Note: the PDK is modified. The flow below ran on IHP SG13G2 with a modified .lib file, in which the cells' delays, pin capacitances and power were randomly rescaled. The results are therefore not those of the original IHP SG13G2. The other PDK files (.lef, .gds, wire RC) are unchanged.

File: src/rtl/fifo_umbrales.sv
// Small FIFO upstream of the control FSM, with threshold flags and a sticky overflow/underflow error.
// Read data is registered one cycle after an accepted pop; push+pop while full is accepted, a push alone while full drops the word.
module fifo_umbrales #(
  parameter int DATA_W = 6,
  parameter int ADDR_W = 2
) (
  input  logic              i_clk,
  input  logic              i_reset,
  input  logic              i_push,
  input  logic [DATA_W-1:0] i_data_in,
  input  logic              i_pop,
  input  logic [ADDR_W-1:0] i_umbral_bajo,
  input  logic [ADDR_W-1:0] i_umbral_alto,
  output logic [DATA_W-1:0] o_data_out,
  output logic              o_valid_out,
  output logic [ADDR_W:0]   o_count,
  output logic              o_empty,
  output logic              o_full,
  output logic              o_almost_empty,
  output logic              o_almost_full,
  output logic              o_error
);

  localparam logic [ADDR_W:0] DEPTH = {1'b1, {ADDR_W{1'b0}}};

  logic [DATA_W-1:0] r_mem [0:(1<<ADDR_W)-1];
  logic [ADDR_W-1:0] r_wr_ptr;
  logic [ADDR_W-1:0] r_rd_ptr;
  logic [ADDR_W:0]   r_count;
  logic [DATA_W-1:0] r_data_out;
  logic              r_valid_out;
  logic              r_error;

  logic            w_empty;
  logic            w_full;
  logic            w_push_ok;
  logic            w_pop_ok;
  logic            w_overflow;
  logic            w_underflow;
  logic [ADDR_W:0] w_af_level;

  assign w_empty     = (r_count == '0);
  assign w_full      = (r_count == DEPTH);
  // A pop frees a slot in the same edge, so a full FIFO still takes a push paired with a pop.
  assign w_push_ok   = i_push && (!w_full || i_pop);
  assign w_pop_ok    = i_pop && !w_empty;
  assign w_overflow  = i_push && w_full && !i_pop;
  assign w_underflow = i_pop && w_empty;
  assign w_af_level  = DEPTH - {1'b0, i_umbral_alto};

  always_ff @(posedge i_clk) begin
    if (!i_reset && w_push_ok) begin
      r_mem[r_wr_ptr] <= i_data_in;
    end
  end

  always_ff @(posedge i_clk) begin
    if (i_reset) begin
      r_wr_ptr    <= '0;
      r_rd_ptr    <= '0;
      r_count     <= '0;
      r_data_out  <= '0;
      r_valid_out <= 1'b0;
      r_error     <= 1'b0;
    end else begin
      if (w_push_ok) begin
        r_wr_ptr <= r_wr_ptr + 1'b1;
      end
      if (w_pop_ok) begin
        r_data_out <= r_mem[r_rd_ptr];
        r_rd_ptr   <= r_rd_ptr + 1'b1;
      end
      r_valid_out <= w_pop_ok;
      case ({w_push_ok, w_pop_ok})
        2'b10:   r_count <= r_count + 1'b1;
        2'b01:   r_count <= r_count - 1'b1;
        default: r_count <= r_count;
      endcase
      if (w_overflow || w_underflow) begin
        r_error <= 1'b1;
      end
    end
  end

  assign o_data_out     = r_data_out;
  assign o_valid_out    = r_valid_out;
  assign o_count        = r_count;
  assign o_empty        = w_empty;
  assign o_full         = w_full;
  assign o_almost_empty = (r_count <= {1'b0, i_umbral_bajo});
  assign o_almost_full  = (r_count >= w_af_level);
  assign o_error        = r_error;

endmodule

File: config.mk
export PLATFORM = ihp-sg13g2
export DESIGN_NAME = fifo_umbrales
export DESIGN_NICKNAME = d
export VERILOG_FILES = /design/src/rtl/fifo_umbrales.sv
export SDC_FILE = /design/constraint.sdc
export NUM_CORES = 1
export LEC_CHECK = 0
export BUFFER_PORTS_ARGS = -buffer_cell sg13g2_buf_2
export CAP_MARGIN = 25
export CORE_MARGIN = 22
export CORE_UTILIZATION = 40
export DETAILED_ROUTE_END_ITERATION = 6
export GPL_ROUTABILITY_DRIVEN = 0
export LIB_FILES = /design/modified/sg13g2_stdcell_typ_1p20V_25C.lib
export PLACE_DENSITY = 0.56
export SYNTH_ARGS = -nofsm -noshare
export SYNTH_HDL_FRONTEND = slang
export SYNTH_SLANG_ARGS = --single-unit
export TNS_END_PERCENT = 100
File: constraint.sdc
create_clock -name i_clk -period 1.3 [get_ports i_clk]
set_input_delay 0.13 -clock i_clk [delete_from_list [all_inputs] [get_ports i_clk]]
set_output_delay 0.13 -clock i_clk [all_outputs]
set_load 0.005 [all_outputs]
File: ihp-sg13g2_excerpts/config.mk
# From ihp-sg13g2/config.mk (excerpt)
# A value set with ?= is a default, which the design's own settings replace.
export DONT_USE_CELLS += \
sg13g2_lgcp_1 \
sg13g2_sighold \
sg13g2_slgcp_1 \
sg13g2_dfrbp_2
export IO_PLACER_V ?= Metal2
export IO_PLACER_H ?= Metal3
export CORE_MARGIN ?= 17.5
export PLACE_DENSITY ?= 0.65
export MIN_ROUTING_LAYER    ?= Metal2
export MAX_ROUTING_LAYER    ?= Metal5
File: ihp-sg13g2_excerpts/tech.lef
# From ihp-sg13g2/lef/sg13g2_tech.lef (excerpt)
LAYER Metal2
  TYPE ROUTING ;
  DIRECTION VERTICAL ;
  PITCH 0.48 ;
  WIDTH 0.20 ;
END Metal2
LAYER Metal3
  TYPE ROUTING ;
  DIRECTION HORIZONTAL ;
  PITCH 0.42 ;
  WIDTH 0.20 ;
END Metal3
LAYER Metal4
  TYPE ROUTING ;
  DIRECTION VERTICAL ;
  PITCH 0.48 ;
  WIDTH 0.20 ;
END Metal4
LAYER Metal5
  TYPE ROUTING ;
  DIRECTION HORIZONTAL ;
  PITCH 0.42 ;
  WIDTH 0.20 ;
END Metal5
# From ihp-sg13g2/lef/sg13g2_stdcell.lef (excerpt)
SITE CoreSite
  CLASS CORE ;
  SIZE 0.48 BY 3.78 ;
END CoreSite
File: ihp-sg13g2_excerpts/setRC.tcl
# From ihp-sg13g2/setRC.tcl (excerpt)
# kohm/um and pF/um, for estimates until the routed wires are extracted.
set_layer_rc -layer Metal2 -resistance 2.53519E-03 -capacitance 1.69121E-04
set_layer_rc -layer Metal3 -resistance 1.54329E-03 -capacitance 1.82832E-04
set_layer_rc -layer Metal4 -resistance 6.31424E-04 -capacitance 1.66454E-04
set_layer_rc -layer Metal5 -resistance 6.84051E-04 -capacitance 8.57431E-05
set_wire_rc -signal -resistance 2.07259E-03 -capacitance 1.73072E-04
set_wire_rc -clock -resistance 2.48603E-03 -capacitance 1.44812E-04
File: ihp-sg13g2_excerpts/modified/cells.lib
/* Modified .lib (not the original IHP SG13G2 values) */
/* Excerpt of the modified library that the flow read. It holds, for a selection of cell families,
   the type with the most instances after synthesis of run 1. Some cells of the worst setup path
   after layout of run 1 are included. Some of that path's arcs have their delay table, with only
   the index points near the path's slews and loads. Of an arc's conditions, only those that set its
   delay on the path are kept. Further tables are examples, with their first few index points only.
   Everything else is left out. */
/* /design/modified/sg13g2_stdcell_typ_1p20V_25C.lib (modified) */
library (sg13g2_stdcell_typ_1p20V_25C) {
  delay_model : table_lookup;
  capacitive_load_unit (1,pf);
  leakage_power_unit : "1pW";
  time_unit : "1ns";
  voltage_unit : "1V";
  nom_voltage : 1.2;
  power_lut_template (POWER_7x7ds1) {
    variable_1 : input_transition_time;
    variable_2 : total_output_net_capacitance;
  }
  lu_table_template (TIMING_DELAY_7x7ds1) {
    variable_1 : input_net_transition;
    variable_2 : total_output_net_capacitance;
  }
  power_lut_template (passive_POWER_7x1ds1) {
    variable_1 : input_transition_time;
  }
  cell (sg13g2_a21oi_1) {
    area : 9.072;
    cell_leakage_power : 114.477;
    pin (Y) {
      direction : "output";
      function : "!((A1*A2)+B1)";
      max_capacitance : 0.3;
      timing () {
        related_pin : "A1";
        timing_sense : negative_unate;
        timing_type : combinational;
        cell_rise (TIMING_DELAY_7x7ds1) {
          index_1 ("0.0186, 0.0966");
          index_2 ("0.001, 0.0234, 0.039");
          values ( \
            "0.027677, 0.105435, 0.158554", \
            "0.0428622, 0.124586, 0.177955" \
          );
        }
      }
    }
    pin (A1) {
      direction : "input";
      capacitance : 0.00277281;
    }
    pin (A2) {
      direction : "input";
      capacitance : 0.00280553;
    }
    pin (B1) {
      direction : "input";
      capacitance : 0.00264803;
    }
  }
  cell (sg13g2_and2_1) {
    area : 9.072;
    cell_leakage_power : 162.38;
    pin (X) {
      direction : "output";
      function : "(A*B)";
      max_capacitance : 0.3;
      timing () {
        related_pin : "A";
        timing_sense : positive_unate;
        timing_type : combinational;
        cell_rise (TIMING_DELAY_7x7ds1) {
          index_1 ("0.0186, 0.0966, 0.174");
          index_2 ("0.001, 0.0234");
          values ( \
            "0.051712, 0.105364", \
            "0.07682, 0.131231", \
            "0.0932966, 0.148352" \
          );
        }
      }
    }
    pin (A) {
      direction : "input";
      capacitance : 0.00226288;
    }
    pin (B) {
      direction : "input";
      capacitance : 0.00225715;
    }
  }
  cell (sg13g2_buf_1) {
    area : 7.2576;
    cell_leakage_power : 142.309;
    pin (X) {
      direction : "output";
      function : "A";
      max_capacitance : 0.3;
      timing () {
        related_pin : "A";
        timing_sense : positive_unate;
        timing_type : combinational;
        cell_rise (TIMING_DELAY_7x7ds1) {
          index_1 ("0.0186, 0.0966, 0.174");
          index_2 ("0.0234, 0.039, 0.0648");
          values ( \
            "0.0991709, 0.136646, 0.198504", \
            "0.128336, 0.165872, 0.227633", \
            "0.14687, 0.184335, 0.2462" \
          );
        }
      }
    }
    pin (A) {
      direction : "input";
      capacitance : 0.00210495;
    }
  }
  cell (sg13g2_dfrbpq_1) {
    area : 48.9888;
    cell_leakage_power : 612.619;
    pin (Q) {
      direction : "output";
      function : "IQ";
      max_capacitance : 0.3;
      timing () {
        related_pin : "CLK";
        timing_sense : non_unate;
        timing_type : rising_edge;
        cell_fall (TIMING_DELAY_7x7ds1) {
          index_1 ("0.0186, 0.0966, 0.174");
          index_2 ("0.001, 0.0234");
          values ( \
            "0.158914, 0.215392", \
            "0.197651, 0.254259", \
            "0.223692, 0.28027" \
          );
        }
      }
    }
    pin (CLK) {
      direction : "input";
      capacitance : 0.00232653;
      internal_power () {
        rise_power (passive_POWER_7x1ds1) {
          index_1 ("0.0186, 0.0966");
          values ( \
            "0.00994212, 0.00959445" \
          );
        }
      }
    }
    pin (D) {
      direction : "input";
      capacitance : 0.00119248;
    }
    pin (RESET_B) {
      direction : "input";
      capacitance : 0.00427279;
    }
    ff (IQ,IQN) {
      clear : "RESET_B'";
      clocked_on : "CLK";
      next_state : "D";
    }
  }
  cell (sg13g2_inv_1) {
    area : 5.4432;
    cell_leakage_power : 94.5048;
    pin (Y) {
      direction : "output";
      function : "!(A)";
      max_capacitance : 0.3;
      timing () {
        related_pin : "A";
        timing_sense : negative_unate;
        timing_type : combinational;
        cell_rise (TIMING_DELAY_7x7ds1) {
          index_1 ("0.0186, 0.0966, 0.174");
          index_2 ("0.001, 0.0234, 0.039");
          values ( \
            "0.0236494, 0.0976314, 0.147358", \
            "0.0458084, 0.146486, 0.198193", \
            "0.0568782, 0.185185, 0.242923" \
          );
        }
      }
    }
    pin (A) {
      direction : "input";
      capacitance : 0.00240866;
    }
  }
  cell (sg13g2_mux2_1) {
    area : 18.144;
    cell_leakage_power : 236.485;
    pin (X) {
      direction : "output";
      function : "(!S*A0)+(S*A1)";
      max_capacitance : 0.3;
      timing () {
        related_pin : "S";
        timing_sense : negative_unate;
        timing_type : combinational;
        when : "(A0 * !A1)";
        cell_fall (TIMING_DELAY_7x7ds1) {
          index_1 ("0.0966, 0.174, 0.3294");
          index_2 ("0.001, 0.0234");
          values ( \
            "0.151353, 0.209437", \
            "0.170074, 0.228055", \
            "0.196928, 0.254991" \
          );
        }
      }
      internal_power () {
        related_pin : "S";
        rise_power (POWER_7x7ds1) {
          index_1 ("0.0186, 0.0966, 0.174");
          index_2 ("0.001, 0.0234, 0.039");
          values ( \
            "0.0114367, 0.0119163, 0.0119509", \
            "0.0113216, 0.0117769, 0.0118505", \
            "0.0112823, 0.0116484, 0.011726" \
          );
        }
      }
    }
    pin (A0) {
      direction : "input";
      capacitance : 0.00233566;
    }
    pin (A1) {
      direction : "input";
      capacitance : 0.00242307;
    }
    pin (S) {
      direction : "input";
      capacitance : 0.00424226;
    }
  }
  cell (sg13g2_nand2_1) {
    area : 7.2576;
    cell_leakage_power : 125.118;
    pin (Y) {
      direction : "output";
      function : "!(A*B)";
      max_capacitance : 0.3;
      internal_power () {
        related_pin : "B";
        rise_power (POWER_7x7ds1) {
          index_1 ("0.0186, 0.0966, 0.174");
          index_2 ("0.001, 0.0234, 0.039");
          values ( \
            "0.00226342, 0.00243461, 0.00240597", \
            "0.00208641, 0.00227666, 0.00228269", \
            "0.0022214, 0.0022051, 0.00224816" \
          );
        }
      }
    }
    pin (A) {
      direction : "input";
      capacitance : 0.00297251;
    }
    pin (B) {
      direction : "input";
      capacitance : 0.00306746;
    }
  }
  cell (sg13g2_nand3b_1) {
    area : 12.7008;
    pin (Y) {
      direction : "output";
      function : "!(!A_N*B*C)";
      max_capacitance : 0.3;
      timing () {
        related_pin : "A_N";
        timing_sense : positive_unate;
        timing_type : combinational;
        cell_rise (TIMING_DELAY_7x7ds1) {
          index_1 ("0.174, 0.3294");
          index_2 ("0.001, 0.0234");
          values ( \
            "0.106296, 0.169992", \
            "0.135612, 0.200832" \
          );
        }
      }
    }
    pin (A_N) {
      direction : "input";
      capacitance : 0.00228924;
    }
    pin (B) {
      direction : "input";
      capacitance : 0.00306228;
    }
    pin (C) {
      direction : "input";
      capacitance : 0.00307954;
    }
  }
  cell (sg13g2_nor2_1) {
    area : 7.2576;
    cell_leakage_power : 66.3388;
    pin (Y) {
      direction : "output";
      function : "!(A+B)";
      max_capacitance : 0.3;
      timing () {
        related_pin : "A";
        timing_sense : negative_unate;
        timing_type : combinational;
        cell_rise (TIMING_DELAY_7x7ds1) {
          index_1 ("0.0186, 0.0966");
          index_2 ("0.001, 0.0234, 0.039");
          values ( \
            "0.0314609, 0.129688, 0.197022", \
            "0.049208, 0.15303, 0.220591" \
          );
        }
      }
    }
    pin (A) {
      direction : "input";
      capacitance : 0.00246295;
    }
    pin (B) {
      direction : "input";
      capacitance : 0.00236444;
    }
  }
  cell (sg13g2_o21ai_1) {
    area : 9.072;
    cell_leakage_power : 181.095;
    pin (Y) {
      direction : "output";
      function : "!((A1+A2)*B1)";
      max_capacitance : 0.3;
      timing () {
        related_pin : "A1";
        timing_sense : negative_unate;
        timing_type : combinational;
        cell_rise (TIMING_DELAY_7x7ds1) {
          index_1 ("0.0186, 0.0966");
          index_2 ("0.0234, 0.039");
          values ( \
            "0.187847, 0.278027", \
            "0.215067, 0.305484" \
          );
        }
      }
    }
    pin (A1) {
      direction : "input";
      capacitance : 0.0030344;
    }
    pin (A2) {
      direction : "input";
      capacitance : 0.00300654;
    }
    pin (B1) {
      direction : "input";
      capacitance : 0.00288867;
    }
  }
  cell (sg13g2_or2_1) {
    area : 9.072;
    pin (X) {
      direction : "output";
      function : "(A+B)";
      max_capacitance : 0.3;
      timing () {
        related_pin : "B";
        timing_sense : positive_unate;
        timing_type : combinational;
        cell_fall (TIMING_DELAY_7x7ds1) {
          index_1 ("0.0186, 0.0966, 0.174");
          index_2 ("0.001, 0.0234");
          values ( \
            "0.0516098, 0.090477", \
            "0.0707862, 0.110173", \
            "0.084387, 0.124682" \
          );
        }
      }
    }
    pin (A) {
      direction : "input";
      capacitance : 0.00237;
    }
    pin (B) {
      direction : "input";
      capacitance : 0.00220524;
    }
  }
  cell (sg13g2_or4_1) {
    area : 14.5152;
    cell_leakage_power : 137.761;
    pin (X) {
      direction : "output";
      function : "(A+B+C+D)";
      max_capacitance : 0.3;
    }
    pin (A) {
      direction : "input";
      capacitance : 0.00248434;
    }
    pin (B) {
      direction : "input";
      capacitance : 0.00239726;
    }
    pin (C) {
      direction : "input";
      capacitance : 0.00236581;
    }
    pin (D) {
      direction : "input";
      capacitance : 0.002287;
    }
  }
  cell (sg13g2_tiehi) {
    area : 7.2576;
    cell_leakage_power : 83.6152;
    pin (L_HI) {
      direction : "output";
      function : "1";
    }
  }
  cell (sg13g2_xnor2_1) {
    area : 14.5152;
    cell_leakage_power : 192.819;
    pin (Y) {
      direction : "output";
      function : "!(A^B)";
      max_capacitance : 0.3;
      timing () {
        related_pin : "A";
        timing_sense : non_unate;
        timing_type : combinational;
        cell_rise (TIMING_DELAY_7x7ds1) {
          index_1 ("0.0186, 0.0966, 0.174");
          index_2 ("0.001, 0.0234, 0.039");
          values ( \
            "0.0380773, 0.13049, 0.193443", \
            "0.0573565, 0.153008, 0.216215", \
            "0.069333, 0.172457, 0.23621" \
          );
        }
      }
    }
    pin (A) {
      direction : "input";
      capacitance : 0.00404769;
    }
    pin (B) {
      direction : "input";
      capacitance : 0.00366358;
    }
  }
}
# results with the modified .lib
[The excerpt's cells in the synthesized netlist of run 1]
Instances and area
  dfrbpq_1: count 39, total area 1910.6 sq um
  mux2_1: count 24, total area 435.5 sq um
  nand2_1: count 13, total area 94.3 sq um
  nor2_1: count 13, total area 94.3 sq um
  a21oi_1: count 10, total area 90.7 sq um
  o21ai_1: count 9, total area 81.6 sq um
  buf_1: count 6, total area 43.5 sq um
  inv_1: count 6, total area 32.7 sq um
  xnor2_1: count 3, total area 43.5 sq um
  nand3b_1: count 3, total area 38.1 sq um
  or4_1: count 1, total area 14.5 sq um
  and2_1: count 1, total area 9.1 sq um
  or2_1: count 1, total area 9.1 sq um
  tiehi: count 1, total area 7.3 sq um
  types not in the excerpt (14): count 30, total area 517.1 sq um
  all cells: count 160, total area 3421.9 sq um

[Worst setup path after layout of run 1, arc by arc]
Extracted parasitics: loads include the wires, and delays are computed at the effective capacitance, not at the whole load.
Start of the path
  kind: reg2reg
  launch clock arrival: 0.1884 ns
Arcs
  dfrbpq_1: timing arc CLK->Q, transitions rise->fall, wire delay to the input 0.0000 ns, input transition 0.0366 ns, fanout 7, load capacitance 0.0227 pF, arc delay 0.2224 ns
  or2_1: timing arc B->X, transitions fall->fall, wire delay to the input 0.0003 ns, input transition 0.0790 ns, fanout 2, load capacitance 0.0082 pF, arc delay 0.0791 ns
  o21ai_1: timing arc A1->Y, transitions fall->rise, wire delay to the input 0.0001 ns, input transition 0.0255 ns, fanout 6, load capacitance 0.0315 pF, arc delay 0.2369 ns
  nand3b_1: timing arc A_N->Y, transitions rise->rise, wire delay to the input 0.0007 ns, input transition 0.2798 ns, fanout 1, load capacitance 0.0033 pF, arc delay 0.1330 ns
  buf_1: timing arc A->X, transitions rise->rise, wire delay to the input 0.0000 ns, input transition 0.0410 ns, fanout 6, load capacitance 0.0335 pF, arc delay 0.1314 ns
  mux2_1: timing arc S->X, transitions rise->fall, wire delay to the input 0.0007 ns, input transition 0.1222 ns, fanout 1, load capacitance 0.0023 pF, arc delay 0.1609 ns
At the end point
  arrival time: 1.1539 ns
  data required time: 1.3668 ns
  setup slack: 0.2128 ns

# results with the modified .lib
==> key figures, run 1 <==
Worst setup path
  – Crit path cell chain: or2_1 > o21ai_1 > nand3b_1 > buf_1 > mux2_1
  – Reg2reg start: o_count[1]$_SDFFE_PP0P_
  – Required time reported for the critical path endpoint: 1.37 ns
  – Kind of start point of the critical path: flop
  – Cell with the biggest individual delay on the critical path: o21ai_1
  – Worst r2r dst: r_mem[2][1]$_DFFE_PP_
  – Endpoint kind of the worst setup timing path: flop
  – Launch point of the critical path: o_count[1]$_SDFFE_PP0P_
  – Largest fanout on the critical path: 7
  – Highest cell delay on the worst timing path: 0.24 ns
  – FF-to-FF path depth: 5
  – Critical Path AT: between 1 and 1.5 ns
  – Worst Setup EP: r_mem[2][1]$_DFFE_PP_
  – Setup CP Type: flop to flop
  – Setup slack, reg-to-reg: between 0.2 and 0.25 ns

Route
  – Number of violations reported at the end of detailed-routing iteration 0: 63
  – Number of remaining DRC errors: 0
  – Final Routed Wirelength: 5670 um
  – Routed len/inst: 24.1 um
  – DRT antenna net count: 0
  – Via-to-Cell Ratio: roughly 5.5
  – First-pass iteration count of the detailed router: 4
  – Count of vias placed by the detailed router: 1282

Floorplanning
  – Core area: 8360 um2
  – Chip height: approximately 140 um
  – Number of rows created at floorplan: 24
  – Number of primary I/O pins: 29
  – Die area: 18600 um2
  – Effective utilization at floorplan: approximately 41%
  – Tapcells: 0
  – Die outline width: 136 um

Cells and area
  – Core utilization of the finished layout: 48.4%
  – Area of the multi-input gates: ~1300 um2
  – Net total in the final layout: 250
  – Fillers: 498
  – Area added between synthesis and finish: 18.2%
  – Proportion of layout cells with a drive suffix above 1: between 15 and 20%
  – Number of antenna diodes: 0
  – Area of all sequential standard cells: 1910 um2

GRT
  – Wire length of the first global-routing pass: 8850 um
  – All-layer global routing usage: 4.55%
  – Largest net degree at the start of global routing: 9
  – Vias in the first global route: 1392
  – Sum of overflow across all layers after global routing: 0
  – Initial antenna violation count: 0

Clock network
  – Num CTS Buffers: 9
  – Root cell of the clock tree: buf_4
  – Largest buffer count on any clock path: 2
  – Count of hold buffers inserted by post-cts repair: 0
  – Clock slew at the register clock pins of the worst setup and hold paths: 0.04 ns
  – TritonCTS clock tree: done
  – Clock H-tree levels: 3
  – Number of buffers inserted by post-CTS setup repair: 0
  – Latest clock arrival within the worst-skew pair: 0.19 ns
  – Number of resized instances in the post-cts repair step: 0
  – TritonCTS Sinks: 39

Timing
  – Peak Freq: 0.920 GHz
  – Final Hold Vio Count: 0
  – Final period util: 83.6%
  – Setup_tns: 0 ns
  – Setup repair after global routing missed its margin: false
  – Count of pins over their slew limit: 0
  – Actual transition at the worst max-transition pin: 0.324 ns
  – Final period demand of the worst path: 1.09 ns
  – Number of max-fanout violations in the final report: 0
  – Final clock skew: 0.00615 ns
  – Slew HR: 87.1%
  – Hold_ws: 0.0811 ns
  – # setup viols final: 0

Placement
  – Half-perimeter wire length of the detailed placement result: 4360 um
  – Count of buffers from port buffering: 28

Pwr
  – PwrDens: approximately 670 nW/um2
  – Peak supply drop: 0.00255 V
  – Static Leak: 400 nW

Yosys
  – Portion of the post-synthesis area used by sequential elements: 55.8%
  – Largest area contributor in the netlist: dfrbpq_1
  – Seq cells post-synth: 39
  – Yosys top cell area share: between 50 and 60%
  – Synth area leaders: dfrbpq_1 (56%), mux2_1 (13%), mux4_1 (6.7%), nand2_1 (2.8%), nor2_1 (2.8%)
  – Warnings from Yosys: 1
  – Primary flip-flop cell chosen by synthesis mapping: dfrbpq_1
  – Synthesized area: 3420 um2
  – Number of instances in the synthesized netlist: 160
  – Netlist cell types: 28
  – Most instantiated cells after synthesis: dfrbpq_1 (39), mux2_1 (24), nand2_1 (13), nor2_1 (13), a21oi_1 (10)
  – Avg Synthesized Cell Area: 21.4 um2
  – Most common cell in the synthesized netlist: dfrbpq_1

Run status
  – Outcome: finished, final reports clean

Worst hold path
  – Worst min path class: primary input to flop

Job
  – Max-cap check violation count: 0
==> routing by layer <==
layer	part of all wire [%]	up-vias	routed length, um	global-route usage [%]
Metal1	-	705	-	-
Metal2	56	571	3200	11.9
Metal3	43	6	2420	6.93
Metal4	0.86	0	49	0
Metal5	0	-	0	0
==> registers in the layout, summed over array words and instances, names as in the netlist <==
signal / cells
r_mem: 24
o_error: 1
o_valid_out: 1
o_data_out: 6
r_rd_ptr: 2
o_count: 3
r_wr_ptr: 2
==> power by group <==
part / internal [mW] / switching, mW / total (mW)
clock: 0.292 / 0.241 / 0.534
combinational: 0.248 / 0.112 / 0.360
sequential: 1.75 / 0.0792 / 1.83
==> layout by cell type, fill, tap and decap left out <==
| cell | instances |
|---|---|
| buf_2 | 30 |
| buf_1 | 8 |
| nand2b_1 | 7 |
| or3_1 | 1 |
| nor2b_1 | 1 |
| xor2_1 | 1 |
| a22oi_1 | 1 |
| inv_2 | 1 |
| dfrbpq_1 | 39 |
| buf_4 | 9 |
| nand3b_1 | 3 |
| nor3_1 | 4 |
| mux4_1 | 6 |
| nand2_1 | 13 |
| nor2_1 | 13 |
| or4_1 | 1 |
| o21ai_1 | 9 |
| a21oi_1 | 10 |
| tiehi | 39 |
| and2_1 | 1 |
| nand3_1 | 1 |
| xnor2_1 | 3 |
| nor4_2 | 2 |
| inv_1 | 6 |
| or2_1 | 1 |
| nor4_1 | 1 |
| mux2_1 | 24 |
==> final cells by class <==
cell class	count	share of cell area [%]
tie cells	39	7.00
clock buffers	10	3.45
multi-input cells	103	33.4
inverters	7	0.987
flip-flops and latches	39	47.2
repair buffers	37	7.94
==> worst min-delay path by stage <==
stage	startpoint	end	slack [ns]	depth (start not counted)
after floorplan	o_error$_SDFFE_PP0P_	o_error$_SDFFE_PP0P_	0.24	2
after CTS	i_reset	r_wr_ptr[0]$_SDFFE_PP0P_	0.07	2
after global placement	o_error$_SDFFE_PP0P_	o_error$_SDFFE_PP0P_	0.25	2
after detailed placement	o_error$_SDFFE_PP0P_	o_error$_SDFFE_PP0P_	0.25	2
after global routing	i_reset	r_wr_ptr[0]$_SDFFE_PP0P_	0.07	2
final	i_reset	r_wr_ptr[0]$_SDFFE_PP0P_	0.08	2
==> worst max-delay path: cells and delay by family, from the launching register on <==
| family | cells | cell delay (ns) |
|---|---|---|
| AND/OR/NAND/NOR | 2 | 0.21 |
| AO/OA/AOI/OAI | 1 | 0.24 |
| flip-flops | 1 | 0.22 |
| multiplexers | 1 | 0.16 |
| buffers and inverters | 1 | 0.13 |
==> cells by family (layout without fill, tap and decap cells) <==
logic type	count (synthesis)	in the layout	share of synthesized area, %
simple gates	49	49	13.0
compound gates	20	20	5.35
flops	39	39	55.8
buf+inv	17	54	4.51
xor+xnor	4	4	1.70
other cells	1	39	0.212
mux	30	30	19.4
==> per-stage QoR <==
step,setup slack (ns),total power [mW],area [um2],cells
6_report,0.213,2.72,4040,235
5_1_grt,0.116,2.84,4040,235
4_1_cts,0.195,2.75,4040,235
3_5_place_dp,0.214,2.21,3900,225
3_3_place_gp,0.259,2.19,3900,225
2_1_floorplan,0.341,2.10,3700,198
No activity file was read; power rests on OpenSTA's default activity.
==> run 2, diff against run 1 <==
- clock period: 1.3 -> 1.1 ns (I/O delays scaled with it)
# results with the modified .lib
==> run 2 against run 1 <==
  * Flip-flop and latch count did not move
  * Highest routed layer unchanged
  * Routed wire length fell by 1.4%
  * Total power rose by 18%
  * First-iteration DRC count rose by 14%
  * Largest power group unchanged
  * Count of clock-buffer cells in the layout did not move
  * Sequential share of layout area fell by 0.36 points
  * Hold slack got worse by 0.017 ns
==> key figures, run 2 (synthesized netlist as in run 1, its figures left out) <==
Placement
  – Worst setup slack before clock tree synthesis: 0.144 ns (was 0.214 ns)
  – Count of buffers from port buffering: 28 (unchanged)
  – Half-perimeter wire length of the detailed placement result: 4410 um (was 4360 um)
  – Instance count after placement with tap cells included: 229 (was 225)

Route
  – DRT antenna net count: 0 (unchanged)
  – Number of violations reported at the end of detailed-routing iteration 0: 72 (was 63)
  – Final Routed Wirelength: 5590 um (was 5670 um)
  – Via-to-Cell Ratio: 5.28 (was 5.46)
  – Post-route Metal2 wirelength: 3100 um (was 3200 um)
  – Metal3 wire len: 2450 um (was 2420 um)
  – First-pass iteration count of the detailed router: 4 (unchanged)
  – Count of vias placed by the detailed router: 1262 (was 1282)
  – Number of remaining DRC errors: 0 (unchanged)
  – Detail Route Metal4 WL: 42 um (was 49 um)
  – Routed len/inst: 23.4 um (was 24.1 um)

Worst setup path
  – Worst path bufs/invs: 4 (was 1)
  – Reg2reg start: o_count[2]$_SDFFE_PP0P_ (was o_count[1]$_SDFFE_PP0P_)
  – FF-to-FF path depth: 6 (was 5)
  – Worst r2r dst: r_mem[3][3]$_DFFE_PP_ (was r_mem[2][1]$_DFFE_PP_)
  – Largest fanout on the critical path: 8 (was 7)
  – Endpoint kind of the worst setup timing path: output port (was flop)
  – Highest cell delay on the worst timing path: 0.19 ns (was 0.24 ns)
  – Setup CP Type: flop to output port (was flop to flop)
  – Largest delay contributor family on the critical path: buffers and inverters (was compound AO/OA/AOI/OAI gates)
  – Crit path cell chain: buf_1 > buf_1 > inv_1 > o21ai_1 > a21oi_1 > buf_2 (was or2_1 > o21ai_1 > nand3b_1 > buf_1 > mux2_1)
  – Number of cells on the critical path: 6 (was 5)
  – Critical Path AT: 0.87 ns (was 1.15 ns)
  – Launch point of the critical path: o_count[1]$_SDFFE_PP0P_ (unchanged)
  – Required time reported for the critical path endpoint: 0.99 ns (was 1.37 ns)
  – Setup slack, reg-to-reg: 0.13 ns (was 0.21 ns)
  – Worst Setup EP: o_almost_empty (was r_mem[2][1]$_DFFE_PP_)
  – Most common cell on crit path: buf_1
  – Cell with the biggest individual delay on the critical path: dfrbpq_1 (was o21ai_1)
  – Kind of start point of the critical path: flop (unchanged)

Job
  – Max-cap check violation count: 0 (unchanged)

Floorplanning
  – Die area: 18600 um2 (unchanged)
  – Core area: 8360 um2 (unchanged)
  – Chip height: 136 um (unchanged)
  – Effective utilization at floorplan: 40.9% (unchanged)
  – Tapcells: 0 (unchanged)
  – Number of primary I/O pins: 29 (unchanged)
  – Number of rows created at floorplan: 24 (unchanged)
  – Die outline width: 136 um (unchanged)

Clock network
  – Num CTS Buffers: 9 (unchanged)
  – TritonCTS Sinks: 39 (unchanged)
  – TritonCTS clock tree: done (unchanged)
  – Root cell of the clock tree: buf_4 (unchanged)
  – Clock slew at the register clock pins of the worst setup and hold paths: 0.03 ns (was 0.04 ns)
  – Latest clock arrival within the worst-skew pair: 0.18 ns (was 0.19 ns)
  – Largest buffer count on any clock path: 2 (unchanged)
  – Clock H-tree levels: 3 (unchanged)
  – Number of resized instances in the post-cts repair step: 0 (unchanged)
  – Number of buffers inserted by post-CTS setup repair: 0 (unchanged)
  – Count of hold buffers inserted by post-cts repair: 0 (unchanged)

Timing
  – # setup viols final: 0 (unchanged)
  – Actual transition at the worst max-transition pin: 0.203 ns (was 0.324 ns)
  – Final clock skew: 0.00454 ns (was 0.00615 ns)
  – Final period util: 89.2%
  – Final period demand of the worst path: 0.981 ns
  – Count of pins over their slew limit: 0 (unchanged)
  – Setup_tns: 0 ns (unchanged)
  – Peak Freq: 1.02 GHz
  – Final worst slack: 0.119 ns (was 0.213 ns)
  – Number of max-fanout violations in the final report: 0 (unchanged)
  – Final Hold Vio Count: 0 (unchanged)
  – Slew HR: 91.9% (was 87.1%)
  – Setup repair after global routing missed its margin: false (unchanged)

Cells and area
  – Number of antenna diodes: 0 (unchanged)
  – Biggest register: r_mem (unchanged)
  – Flip-flop count of the largest register, all copies and words added: 24 (unchanged)
  – Core utilization of the finished layout: 48.7% (was 48.4%)
  – Net total in the final layout: 254 (was 250)
  – Final std cells w/o fill: 239 (was 235)
  – Area added between synthesis and finish: 19.1% (was 18.2%)
  – Highest-count cells in the layout ignoring fill and taps: dfrbpq_1 (39), tiehi (39), buf_2 (31), mux2_1 (24) (was dfrbpq_1 (39), tiehi (39), buf_2 (30), mux2_1 (24))
  – Proportion of layout cells with a drive suffix above 1: 18.0% (was 17.9%)

GRT
  – All-layer global routing usage: 4.49% (was 4.55%)
  – Initial antenna violation count: 0 (unchanged)
  – Vias in the first global route: 1375 (was 1392)
  – Wire length of the first global-routing pass: 8770 um (was 8850 um)
  – Largest net degree at the start of global routing: 9 (unchanged)
  – Sum of overflow across all layers after global routing: 0 (unchanged)

Pwr
  – Proportion of total power due to net switching: 15.8% (was 15.9%)
  – Seq pwr share: 67.0% (was 67.2%)
  – NetSw: 0.508 mW (was 0.432 mW)
  – PwrDens: 789 nW/um2 (was 673 nW/um2)
  – Internal power consumption: 2.71 mW (was 2.29 mW)
  – Combinational power share: 13.6% (was 13.2%)
  – Static Leak: 397 nW (was 400 nW)
  – Pwr Total: 3.22 mW (was 2.72 mW)
  – Share of total power in the clock network: 19.4% (was 19.6%)
  – Peak supply drop: 0.00502 V (was 0.00255 V)

Run status
  – Outcome: finished, final reports clean (unchanged)

Worst hold path
  – Worst min path class: primary input to flop (unchanged)
-- run 2: cell count changes in the layout (fill, tap and decap cells not counted) --
cell / change
buf_2: +1
buf_1: +3
-- run 2: layer usage --
layer / up-vias / GRT usage (%) / share of wire [%]
Metal3: 4 / 7.14 / 44
Metal4: 0 / 0 / 0.75
Metal5: - / 0 / 0
Metal1: 709 / - / -
Metal2: 549 / 11.3 / 55
-- run 2: layout make-up --
class                   instances  area [um2]
flip-flops and latches         39        1910
fillers                       493        4290
multi-input cells             103        1350
clock buffers                  10         140
tie cells                      39         283
inverters                       7        39.9
repair buffers                 41         352
-- run 2: worst reg2reg max path: stages, from the launching register on --
cell      delay, ns
dfrbpq_1       0.23
nand2b_1       0.09
o21ai_1        0.10
buf_1          0.13
nor4_2         0.04
buf_1          0.12
mux2_1         0.15
-- run 2: worst min-delay path by stage --
stage          slack [ns]                       end            startpoint  cells past startpoint
2_1_floorplan        0.23     r_mem[3][0]$_DFFE_PP_          i_data_in[0]                      1
3_3_place_gp         0.24      o_error$_SDFFE_PP0P_  o_error$_SDFFE_PP0P_                      2
3_5_place_dp         0.24      o_error$_SDFFE_PP0P_  o_error$_SDFFE_PP0P_                      2
4_1_cts              0.06  r_wr_ptr[0]$_SDFFE_PP0P_               i_reset                      2
5_1_grt              0.05  r_wr_ptr[0]$_SDFFE_PP0P_               i_reset                      2
6_report             0.06  r_wr_ptr[0]$_SDFFE_PP0P_               i_reset                      2
-- run 2: power groups by stage --
| stage | Clock (mW) | Sequential (mW) | Combinational [mW] |
|---|---|---|---|
| after CTS | 0.641 | 2.16 | 0.443 |
| after global placement | 0 | 2.17 | 0.430 |
| after floorplan | 0 | 2.13 | 0.346 |
| after global routing | 0.704 | 2.17 | 0.478 |
| after detailed placement | 0 | 2.17 | 0.439 |
| final | 0.624 | 2.16 | 0.436 |
-- run 2: metrics by stage --
| step | hold slack, ns | instance area [um2] |
|---|---|---|
| 6_report | 0.0639 | 4080 |
| 5_1_grt | 0.0472 | 4080 |
| 4_1_cts | 0.0564 | 4080 |
| 3_5_place_dp | 0.244 | 3940 |
| 3_3_place_gp | 0.243 | 3940 |
| 2_1_floorplan | 0.230 | 3700 |
==> run 3, diff against run 2 <==
- ABC_AREA: not set -> 1
# results with the modified .lib
==> run 3 against run 2 <==
  * Die area up 2.0%
  * Hold slack better by 0.00052 ns
  * Synthesized cell count up 29%
  * Sequential power about the same
  * Count of clock-buffer cells in the layout unchanged
  * Non-clock buffer count up 1
  * Clock power up 1%
  * Via count up 17%
==> key figures, run 3 <==
Run status
  – Outcome: finished, final reports clean (unchanged)

Worst setup path
  – Setup CP Type: flop to flop (was flop to output port)
  – Kind of start point of the critical path: flop (unchanged)
  – Cell with the biggest individual delay on the critical path: dfrbpq_1 (unchanged)
  – Required time reported for the critical path endpoint: 1.17 ns (was 0.99 ns)
  – Most common cell on crit path: nor3_2 (was buf_1)
  – FF-to-FF path depth: 8 (was 6)
  – Largest fanout on the critical path: 8 (unchanged)
  – Endpoint kind of the worst setup timing path: flop (was output port)
  – Largest delay contributor family on the critical path: simple AND/OR/NAND/NOR gates (was buffers and inverters)
  – Crit path cell chain: inv_8 > nor3_2 > a21oi_2 > nand2_2 > nor3_2 > buf_1 > nor2_1 > a21oi_1 (was buf_1 > buf_1 > inv_1 > o21ai_1 > a21oi_1 > buf_2)
  – Reg2reg start: o_count[2]$_SDFFE_PP0P_ (unchanged)
  – Worst r2r dst: r_mem[2][3]$_DFFE_PP_ (was r_mem[3][3]$_DFFE_PP_)
  – Setup slack, reg-to-reg: 0.17 ns (was 0.13 ns)
  – Critical Path AT: 0.99 ns (was 0.87 ns)
  – Highest cell delay on the worst timing path: 0.25 ns (was 0.19 ns)
  – Worst path bufs/invs: 2 (was 4)

GRT
  – Vias in the first global route: 1647 (was 1375)
  – Initial antenna violation count: 0 (unchanged)
  – Sum of overflow across all layers after global routing: 0 (unchanged)
  – Wire length of the first global-routing pass: 9570 um (was 8770 um)
  – Largest net degree at the start of global routing: 9 (unchanged)
  – All-layer global routing usage: 4.55% (was 4.49%)

Cells and area
  – Core utilization of the finished layout: 49.2% (was 48.7%)
  – Proportion of layout cells with a drive suffix above 1: 22.6% (was 18.0%)
  – Net total in the final layout: 303 (was 254)
  – Most common cell after layout, fill and taps aside: a21oi_1
  – Design Area, Final: 4180 um2 (was 4080 um2)
  – Area of the multi-input gates: 1310 um2 (was 1350 um2)
  – Area of all sequential standard cells: 1910 um2 (unchanged)
  – Number of antenna diodes: 0 (unchanged)
  – Fillers: 518 (was 493)
  – Area added between synthesis and finish: 18.6% (was 19.1%)
  – Highest-count cells in the layout ignoring fill and taps: a21oi_1 (46), dfrbpq_1 (39), tiehi (39), buf_2 (33), nor2_1 (29) (was dfrbpq_1 (39), tiehi (39), buf_2 (31), mux2_1 (24))
  – Flip-flop count of the largest register, all copies and words added: 24 (unchanged)
  – Biggest register: r_mem (unchanged)

Clock network
  – Latest clock arrival within the worst-skew pair: 0.19 ns (was 0.18 ns)
  – Largest buffer count on any clock path: 2 (unchanged)
  – Number of resized instances in the post-cts repair step: 0 (unchanged)
  – Num CTS Buffers: 9 (unchanged)
  – Root cell of the clock tree: buf_4 (unchanged)
  – TritonCTS Sinks: 39 (unchanged)
  – Number of buffers inserted by post-CTS setup repair: 0 (unchanged)
  – Clock slew at the register clock pins of the worst setup and hold paths: 0.03 ns (about the same)
  – Clock H-tree levels: 3 (unchanged)
  – Count of hold buffers inserted by post-cts repair: 0 (unchanged)
  – TritonCTS clock tree: done (unchanged)

Timing
  – Final period demand of the worst path: 0.927 ns (was 0.981 ns)
  – Number of max-fanout violations in the final report: 0 (unchanged)
  – Peak Freq: 1.08 GHz (was 1.02 GHz)
  – Actual transition at the worst max-transition pin: 0.167 ns (was 0.203 ns)
  – Final worst slack: 0.173 ns (was 0.119 ns)
  – Count of pins over their slew limit: 0 (unchanged)
  – # setup viols final: 0 (unchanged)
  – Setup_tns: 0 ns (unchanged)
  – Final period util: 84.3% (was 89.2%)
  – Slew HR: 93.3% (was 91.9%)
  – Setup repair after global routing missed its margin: false (unchanged)
  – Final clock skew: 0.00325 ns (was 0.00454 ns)
  – Final Hold Vio Count: 0 (unchanged)

Worst hold path
  – Number of stages on the worst hold path: 2 (unchanged)
  – Hold Crit Endpoint: o_count[1]$_SDFFE_PP0P_ (was r_wr_ptr[0]$_SDFFE_PP0P_)
  – Worst min path class: primary input to flop (unchanged)
  – Source of the worst hold timing path: i_reset (unchanged)

Yosys
  – Number of instances in the synthesized netlist: 206 (was 160)
  – Portion of the post-synthesis area used by sequential elements: 54.2% (was 55.8%)
  – Synthesized area: 3520 um2 (was 3420 um2)
  – Largest area contributor in the netlist: dfrbpq_1 (unchanged)
  – Primary flip-flop cell chosen by synthesis mapping: dfrbpq_1 (unchanged)
  – Netlist cell types: 24 (was 28)
  – Synth area leaders: dfrbpq_1 (54%), a21oi_1 (12%), nor2_1 (6.0%), o21ai_1 (4.1%), mux2_1 (3.1%) (was dfrbpq_1 (56%), mux2_1 (13%), mux4_1 (6.7%), nand2_1 (2.8%), nor2_1 (2.8%))
  – Yosys top cell area share: 54.2% (was 55.8%)
  – Most common cell in the synthesized netlist: a21oi_1 (was dfrbpq_1)
  – Most instantiated cells after synthesis: a21oi_1 (46), dfrbpq_1 (39), nor2_1 (29) (was dfrbpq_1 (39), mux2_1 (24), nand2_1 (13), nor2_1 (13), a21oi_1 (10))
  – Warnings from Yosys: 1 (unchanged)
  – Avg Synthesized Cell Area: 17.1 um2 (was 21.4 um2)
  – Seq cells post-synth: 39 (unchanged)

Pwr
  – PwrDens: 794 nW/um2 (was 789 nW/um2)
  – Peak supply drop: 0.00404 V (was 0.00502 V)
  – Static Leak: 398 nW (was 397 nW)
  – Pwr Total: 3.32 mW (was 3.22 mW)

Route
  – First-pass iteration count of the detailed router: 4 (unchanged)
  – Highest metal layer with signal wires: Metal4 (unchanged)
  – Final Routed Wirelength: 5710 um (was 5590 um)
  – Metal3 wire len: 2790 um (was 2450 um)
  – Detail Route Metal4 WL: 7 um (was 42 um)
  – Post-route Metal2 wirelength: 2910 um (was 3100 um)
  – Routed len/inst: 19.8 um (was 23.4 um)
  – Count of vias placed by the detailed router: 1481 (was 1262)
  – Number of remaining DRC errors: 0 (unchanged)
  – Via-to-Cell Ratio: 5.14 (was 5.28)
  – Number of violations reported at the end of detailed-routing iteration 0: 53 (was 72)
  – DRT antenna net count: 0 (unchanged)

Floorplanning
  – Effective utilization at floorplan: 41.5% (was 40.9%)
  – Chip height: 138 um (was 136 um)
  – Tapcells: 0 (unchanged)
  – Core area: 8490 um2 (was 8360 um2)
  – Number of primary I/O pins: 29 (unchanged)
  – Die outline width: 138 um (was 136 um)
  – Die area: 19000 um2 (was 18600 um2)
  – Number of rows created at floorplan: 24 (unchanged)

Placement
  – Count of buffers from port buffering: 28 (unchanged)
  – Cell area after placement: 4040 um2 (was 3940 um2)
  – Worst setup slack before clock tree synthesis: 0.171 ns (was 0.144 ns)
  – Half-perimeter wire length of the detailed placement result: 4470 um (was 4410 um)

Job
  – Max-cap check violation count: 0 (unchanged)
[run 3: cell count changes in the layout (fill, tap and decap cells not counted), moves of 6 or more]
cell     change
mux4_1       -6
mux2_1      -18
nor2_1      +16
a21oi_1     +36
a21oi_2      +7
nand2_1      -8
inv_1       +13
o21ai_1      +7
[run 3: layout make-up]
type,count,share of cell area (%)
Clock buffer,10,3.34
Multi-Input combinational cell,134,31.3
Inverter,24,4.21
Sequential cell,39,45.7
Timing Repair Buffer,42,8.68
Tie cell,39,6.77
[run 3: worst max-delay path by stage]
stage                            start                    end  slack (ns)  cells past startpoint
5_1_grt        o_count[2]$_SDFFE_PP0P_  r_mem[2][3]$_DFFE_PP_        0.07                      8
2_1_floorplan  o_count[2]$_SDFFE_PP0P_  r_mem[1][1]$_DFFE_PP_        0.31                      8
4_1_cts        o_count[2]$_SDFFE_PP0P_  r_mem[2][1]$_DFFE_PP_        0.16                      8
6_report       o_count[2]$_SDFFE_PP0P_  r_mem[2][3]$_DFFE_PP_        0.17                      8
3_5_place_dp   o_count[2]$_SDFFE_PP0P_  r_mem[2][1]$_DFFE_PP_        0.17                      8
3_3_place_gp   o_count[2]$_SDFFE_PP0P_  r_mem[0][4]$_DFFE_PP_        0.19                      8
[run 3: worst reg2reg max path: stages, from the launching register on]
cell and delay, ns:
dfrbpq_1 0.25, inv_8 0.05, nor3_2 0.03, a21oi_2 0.05
nand2_2 0.08, nor3_2 0.12, buf_1 0.16, nor2_1 0.04
a21oi_1 0.03
[run 3: kinds of logic after synthesis]
| logic type | after synthesis | share of synthesized area [%] |
|---|---|---|
| xor+xnor | 1 | 0.412 |
| simple gates | 57 | 14.4 |
| compound gates | 70 | 19.2 |
| other cells | 1 | 0.206 |
| buf+inv | 32 | 8.50 |
| mux | 6 | 3.09 |
| flops | 39 | 54.2 |
[run 3: power by group]
part           internal (mW)  switching [mW]
Sequential              2.08           0.102
Combinational          0.247           0.253
Clock                  0.345           0.284
Total                   2.68           0.639
[run 3: per-layer routing]
| layer | up-vias | track usage [%] |
|---|---|---|
| Metal1 | 842 | - |
| Metal4 | 0 | 0 |
| Metal5 | - | 0 |
| Metal3 | 4 | 7.90 |
| Metal2 | 635 | 10.6 |
[run 3: per-stage QoR]
stage | hold slack [ns] | std cells
after floorplan | 0.155 | 244
after global placement | 0.260 | 278
after detailed placement | 0.261 | 278
after CTS | 0.0635 | 288
after global routing | 0.0609 | 288
final | 0.0644 | 288
